--- src/rtl/tug_pkg.sv ---
// Shared types for the tug-of-war playfield: referee FSM states and player sides.
package tug_pkg;

  typedef enum logic [1:0] {PLAY, SCORE, HOLD} field_state_t;

  typedef enum logic {SIDE_L, SIDE_R} side_t;

  function automatic int centre_index(input int num_lights);
    return (num_lights - 1) / 2;
  endfunction

endpackage

--- src/rtl/key_edge.sv ---
// Two-flop synchronizer plus rising-edge detector for one raw key level.
module key_edge (
  input  logic Clock,
  input  logic reset,
  input  logic key,
  output logic press
);

  logic sync1;
  logic sync2;
  logic prev;

  // Everything resets to 1 so a key already held when reset releases
  // looks like an old press rather than a new one.
  // NOTE: sequential state uses non-blocking assignments so every flop samples
  // the pre-edge values and the three-stage shift behaves as a pipeline.
  always_ff @(posedge Clock) begin
    if (!reset) begin
      sync1 <= 1'b1;
      sync2 <= 1'b1;
      prev  <= 1'b1;
    end else begin
      sync1 <= key;
      sync2 <= sync1;
      prev  <= sync2;
    end
  end

  assign press = sync2 & ~prev;

endmodule

--- src/rtl/tug_field.sv ---
// Tug-of-war playfield referee: moves a one-hot light on key presses, detects a
// push off either end, pulses the winner, freezes the field, then re-centres.
module tug_field
  import tug_pkg::*;
#(
  parameter int NUM_LIGHTS     = 9,
  parameter int HOLDOFF_CYCLES = 16
) (
  input  logic                  Clock,
  input  logic                  reset,
  input  logic                  key_l,
  input  logic                  key_r,
  output logic [NUM_LIGHTS-1:0] leds,
  output logic                  win_l,
  output logic                  win_r,
  output logic                  busy
);

  localparam int PW = $clog2(NUM_LIGHTS);
  localparam int CW = (HOLDOFF_CYCLES > 1) ? $clog2(HOLDOFF_CYCLES) : 1;
  localparam logic [PW-1:0] CENTRE = PW'(centre_index(NUM_LIGHTS));
  localparam logic [PW-1:0] LAST   = PW'(NUM_LIGHTS - 1);
  localparam logic [CW-1:0] HOLD_LOAD = CW'(HOLDOFF_CYCLES - 1);

  logic press_l;
  logic press_r;

  key_edge u_edge_l (.Clock(Clock), .reset(reset), .key(key_l), .press(press_l));
  key_edge u_edge_r (.Clock(Clock), .reset(reset), .key(key_r), .press(press_r));

  field_state_t  state, state_next;
  logic [PW-1:0] pos, pos_next;
  side_t         winner, winner_next;
  logic [CW-1:0] cnt, cnt_next;

  always_ff @(posedge Clock) begin
    if (!reset) begin
      state  <= PLAY;
      pos    <= CENTRE;
      winner <= SIDE_L;
      cnt    <= '0;
    end else begin
      state  <= state_next;
      pos    <= pos_next;
      winner <= winner_next;
      cnt    <= cnt_next;
    end
  end

  // NOTE: every variable gets its hold value before the case so no path
  // leaves one unassigned and no latch is inferred.
  always_comb begin
    state_next  = state;
    pos_next    = pos;
    winner_next = winner;
    cnt_next    = cnt;
    case (state)
      PLAY: begin
        if (press_l && !press_r) begin
          if (pos == LAST) begin
            state_next  = SCORE;
            winner_next = SIDE_L;
          end else begin
            pos_next = pos + PW'(1);
          end
        end else if (press_r && !press_l) begin
          if (pos == '0) begin
            state_next  = SCORE;
            winner_next = SIDE_R;
          end else begin
            pos_next = pos - PW'(1);
          end
        end
      end
      SCORE: begin
        state_next = HOLD;
        cnt_next   = HOLD_LOAD;
      end
      HOLD: begin
        if (cnt == '0) begin
          state_next = PLAY;
          pos_next   = CENTRE;
        end else begin
          cnt_next = cnt - CW'(1);
        end
      end
      default: begin
        state_next = PLAY;
        pos_next   = CENTRE;
      end
    endcase
  end

  // pos is left on the end light through SCORE and HOLD, so one decode
  // serves every state.
  assign leds  = {{(NUM_LIGHTS-1){1'b0}}, 1'b1} << pos;
  assign win_l = (state == SCORE) && (winner == SIDE_L);
  assign win_r = (state == SCORE) && (winner == SIDE_R);
  assign busy  = (state != PLAY);

endmodule
--- config.mk ---
export PLATFORM = ihp-sg13g2
export DESIGN_NAME = tug_field
export DESIGN_NICKNAME = d
export VERILOG_FILES = /design/src/rtl/tug_pkg.sv /design/src/rtl/key_edge.sv /design/src/rtl/tug_field.sv
export SDC_FILE = /design/constraint.sdc
export NUM_CORES = 1
export LEC_CHECK = 0
export BUFFER_PORTS_ARGS = -buffer_cell sg13g2_buf_2
export CORE_AREA = 24 24 87 90
export CTS_CLUSTER_SIZE = 6
export DETAILED_ROUTE_END_ITERATION = 8
export DIE_AREA = 0 0 111 114
export MAX_ROUTING_LAYER = Metal4
export PLACE_DENSITY = 0.68
export SLEW_MARGIN = 20
export SYNTH_ARGS = -nofsm -noshare
export SYNTH_HDL_FRONTEND = slang
export SYNTH_SLANG_ARGS = --single-unit
--- constraint.sdc ---
create_clock -name Clock -period 1.5 [get_ports Clock]
set_clock_uncertainty 0.05 [all_clocks]
set_input_delay 0 -clock Clock [delete_from_list [all_inputs] [get_ports Clock]]
set_output_delay 0 -clock Clock [all_outputs]
set_load 0.1 [all_outputs]
==> insert_results.sql <==
INSERT INTO impl_metrics (metric_group, metric, value, unit) VALUES
('run_status', 'run_status', 'completed', ''),
('route', 'drt-wirelength-per-cell', '19.6', 'um'),
('final_layout', 'antenna_diodes', '0', ''),
('route', 'detailedRoute.firstIterationViolations', '104', ''),
('timing', 'unrepaired_setup_endpoints_after_global_routing', 'false', ''),
('yosys', 'post_synth_instance_area', '1830', 'um2'),
('setup_path', 'critPathArrivalTime', '1.31', 'ns'),
('die', 'fp.dieW', '111', 'um'),
('final_layout', 'post_route_cells_drive_above_1_share', '15.7', '%'),
('route', 'antenna_violating_nets_post_route', '0', ''),
('setup_path', 'crit_path_start', 'pos[1]', ''),
('pwr', 'p_per_area', '414', 'nW/um2'),
('setup_path', 'worst-path-max-fanout', '7', ''),
('route', 'wl_metal4', '85', 'um'),
('setup_path', 'cp-endpoint', 'pos[3]', ''),
('place', 'port_buffers', '15', ''),
('clock_network', 'cts_sinks', '17', ''),
('yosys', 'seq_area_frac_synth', '45.6', '%'),
('timing', 'report.final.setup_viol', '0', ''),
('yosys', 'synthesis.area_per_instance', '15.9', 'um2'),
('clock_network', 'cts_tree', 'built', ''),
('timing', 'timing.final.crit_share', '86.0', '%'),
('route', 'top_layer', 'Metal4', ''),
('timing', 'max-slew-margin-rel', '88.5', '%'),
('worst_hold_path', 'holdCritPathClass', 'flop to flop', ''),
('final_layout', 'fillCellCount', '229', ''),
('die', 'core_area', '3800', 'um2'),
('global_route', 'grt-ovfl-total', '0', ''),
('setup_path', 'worst_r2r_path_depth', '5', ''),
('yosys', 'ys.warnings.count', '1', ''),
('timing', 'fanout_violations', '0', ''),
('die', 'nWellTaps', '0', ''),
('setup_path', 'critical_path.reg2reg.endpoint', 'pos[3]', ''),
('flow_run', 'maxCapViolCount', '0', ''),
('timing', 'period_minus_slack', '1.29', 'ns'),
('global_route', 'grt_first_pass_wirelength', '5120', 'um'),
('pwr', 'p_leak', '110', 'nW'),
('die', 'design.die.area', '12700', 'um2'),
('global_route', 'vias_in_the_first_global_route', '851', ''),
('setup_path', 'worst_endpoint_required_time', '1.52', 'ns'),
('global_route', 'grt_start_max_net_pins', '9', ''),
('setup_path', 'category_of_the_critical_setup_timing_path', 'flop to flop', ''),
('setup_path', 'reg2reg_setup_slack', '0.21', 'ns'),
('pwr', 'vdd_ir_drop_max', '2550', 'uV'),
('final_layout', 'area_delta_synth_final', '18.0', '%'),
('clock_network', 'h-tree-depth', '2', ''),
('setup_path', 'startpoint_type', 'flop', ''),
('final_layout', 'layout.cell_area.non_filler', '2150', 'um2'),
('place', 'gp_congestion', '0.595', ''),
('route', 'route.detailed.drc', '0', ''),
('clock_network', 'worst_setup_hold_path_clk_slew', '0.06', 'ns'),
('clock_network', 'numCtsBuffers', '5', ''),
('route', 'viasPerCell', '5.55', ''),
('final_layout', 'commonest_non_fill_non_tap_cells_in_the_layout', '20 x sg13g2_buf_2, 17 x sg13g2_tiehi, 16 x sg13g2_dfrbpq_1, 14 x sg13g2_nor2_1, 13 x sg13g2_nand2b_1', ''),
('clock_network', 'cts_max_path_buffers', '2', ''),
('timing', 'slew_violations', '0', ''),
('clock_network', 'cts_setup_buffers', '0', ''),
('timing', 'achievable-frequency', '0.775', 'GHz'),
('timing', 'worst_pin_slew', '0.287', 'ns'),
('die', 'placement_rows', '16', ''),
('place', 'hpwl', '2420', 'um'),
('die', 'dieHeight', '114', 'um'),
('final_layout', 'final_net_count', '162', ''),
('clock_network', 'ctsRootBufferMaster', 'sg13g2_buf_2', ''),
('timing', 'finalHoldViolCount', '0', ''),
('route', 'route.metal3.wl', '1290', 'um'),
('place', 'placement.cell_area', '2010', 'um2'),
('route', 'metal2Wirelength', '1740', 'um'),
('yosys', 'ys_ff_latch', '17', ''),
('die', 'initial_core_utilization', '48.0', '%'),
('yosys', 'yosys.cell_types.count', '28', ''),
('route', 'drt-total-wl', '3110', 'um'),
('global_route', 'antenna_found_initial', '0', ''),
('die', 'design.portCount', '16', ''),
('setup_path', 'worst_reg2reg_startpoint', 'pos[1]', ''),
('route', 'drt_pass1_iterations', '4', ''),
('final_layout', 'layout_commonest_cell', 'sg13g2_buf_2', ''),
('final_layout', 'postLayoutCoreUtil', '56.6', '%'),
('route', 'dr_total_vias', '883', ''),
('setup_path', 'setup.worst_path.end_class', 'flop', ''),
('yosys', 'dominantRegCellSynth', 'sg13g2_dfrbpq_1', ''),
('clock_network', 'worst_skew_pair.late_latency', '0.19', 'ns'),
('global_route', 'grt_use_total', '5.17', '%'),
('yosys', 'syn-instance-count', '115', '');
worst min path at each step:
stage | startpoint | to | depth (start not counted)
CTS | u_edge_l.sync1 | u_edge_l.sync2 | 1
floorplan | key_l | u_edge_l.sync1 | 1
global placement | key_l | u_edge_l.sync1 | 2
global route | u_edge_l.sync1 | u_edge_l.sync2 | 1
detailed placement | key_l | u_edge_l.sync1 | 2
finish | u_edge_l.sync1 | u_edge_l.sync2 | 1
per-stage QoR:
stage | power [mW] | instances | setup WS [ns] | setup TNS (ns) | hold slack (ns)
floorplan | 0.707 | 131 | -0.315 | -1.21 | 0.0468
global placement | 0.715 | 146 | 0.334 | 0 | 0.114
detailed placement | 0.716 | 146 | 0.277 | 0 | 0.120
CTS | 0.900 | 159 | 0.215 | 0 | 0.236
global route | 0.926 | 159 | 0.124 | 0 | 0.243
finish | 0.891 | 159 | 0.210 | 0 | 0.228
kinds of logic after synthesis:
group	Yosys count	synth area share [%]
and+or+nand+nor	62	31.3
AOI/OAI and AO/OA	20	11.6
DFF	17	45.6
buffers and inverters	12	8.25
muxes	2	1.99
xor gates and xnor gates	1	0.795
other	1	0.398
registers in the layout, indices dropped and copies added, names as in the netlist:
name / count
u_edge_l.prev: 1
u_edge_r.sync2: 1
winner: 1
u_edge_l.sync2: 1
u_edge_r.prev: 1
u_edge_r.sync1: 1
state: 2
cnt: 4
u_edge_l.sync1: 1
pos: 4
where the power goes:
| part | switching, mW | internal (mW) |
|---|---|---|
| registers | 0.00842 | 0.604 |
| clock network | 0.103 | 0.0722 |
| logic | 0.0692 | 0.0342 |
| total | 0.181 | 0.710 |
Yosys cell counts (2+ instances only):
library cell     count  area (um2)
sg13g2_buf_1         3        21.8
sg13g2_inv_1         7        38.1
sg13g2_a221oi_1      4        58.1
sg13g2_and2_1        3        27.2
sg13g2_nand3b_1      3        38.1
sg13g2_buf_16        2        90.7
sg13g2_a22oi_1       3        32.5
sg13g2_o21ai_1       3        27.2
sg13g2_nor3_1        8        72.6
sg13g2_nor2b_1       3        27.2
sg13g2_a21oi_1       9        81.6
sg13g2_nor2_1       14         102
sg13g2_nand2b_1     13         118
sg13g2_nand2_1       6        43.5
sg13g2_dfrbpq_1     17         833
sg13g2_mux2_1        2        36.3
sg13g2_nand3_1       4        36.3
per-layer routing:
metal / GRT usage, % / up-vias
Metal1: - / 477
Metal2: 9.87 / 390
Metal3: 5.51 / 16
Metal4: 0 / 0
Metal5: - / -
area by class of cell:
cell class              count  area, um2  share of cell area [%]
flip-flops and latches     17        835                    38.8
clock inverters             3       16.3                   0.758
multi-input cells          85        842                    39.1
repair buffers             25        254                    11.8
inverters                   7       38.1                    1.77
clock buffers               5       45.4                    2.11
tie cells                  17        123                    5.73
worst max-delay path, cell delays in order, from the launching register on:
cell             delay (ns)
sg13g2_dfrbpq_1        0.25
sg13g2_nor4_2          0.23
sg13g2_nor3_2          0.09
sg13g2_o21ai_1         0.26
sg13g2_a21oi_1         0.14
sg13g2_mux2_1          0.15
repair_timing:
| action | in CTS | in global routing |
|---|---|---|
| resized for setup | 0 | 0 |
| endpoints found under the setup margin | 0 | 0 |
| hold buffers | 5 | 0 |
| endpoints found under the hold margin | 6 | 0 |
(Power assumes the default switching activity.)
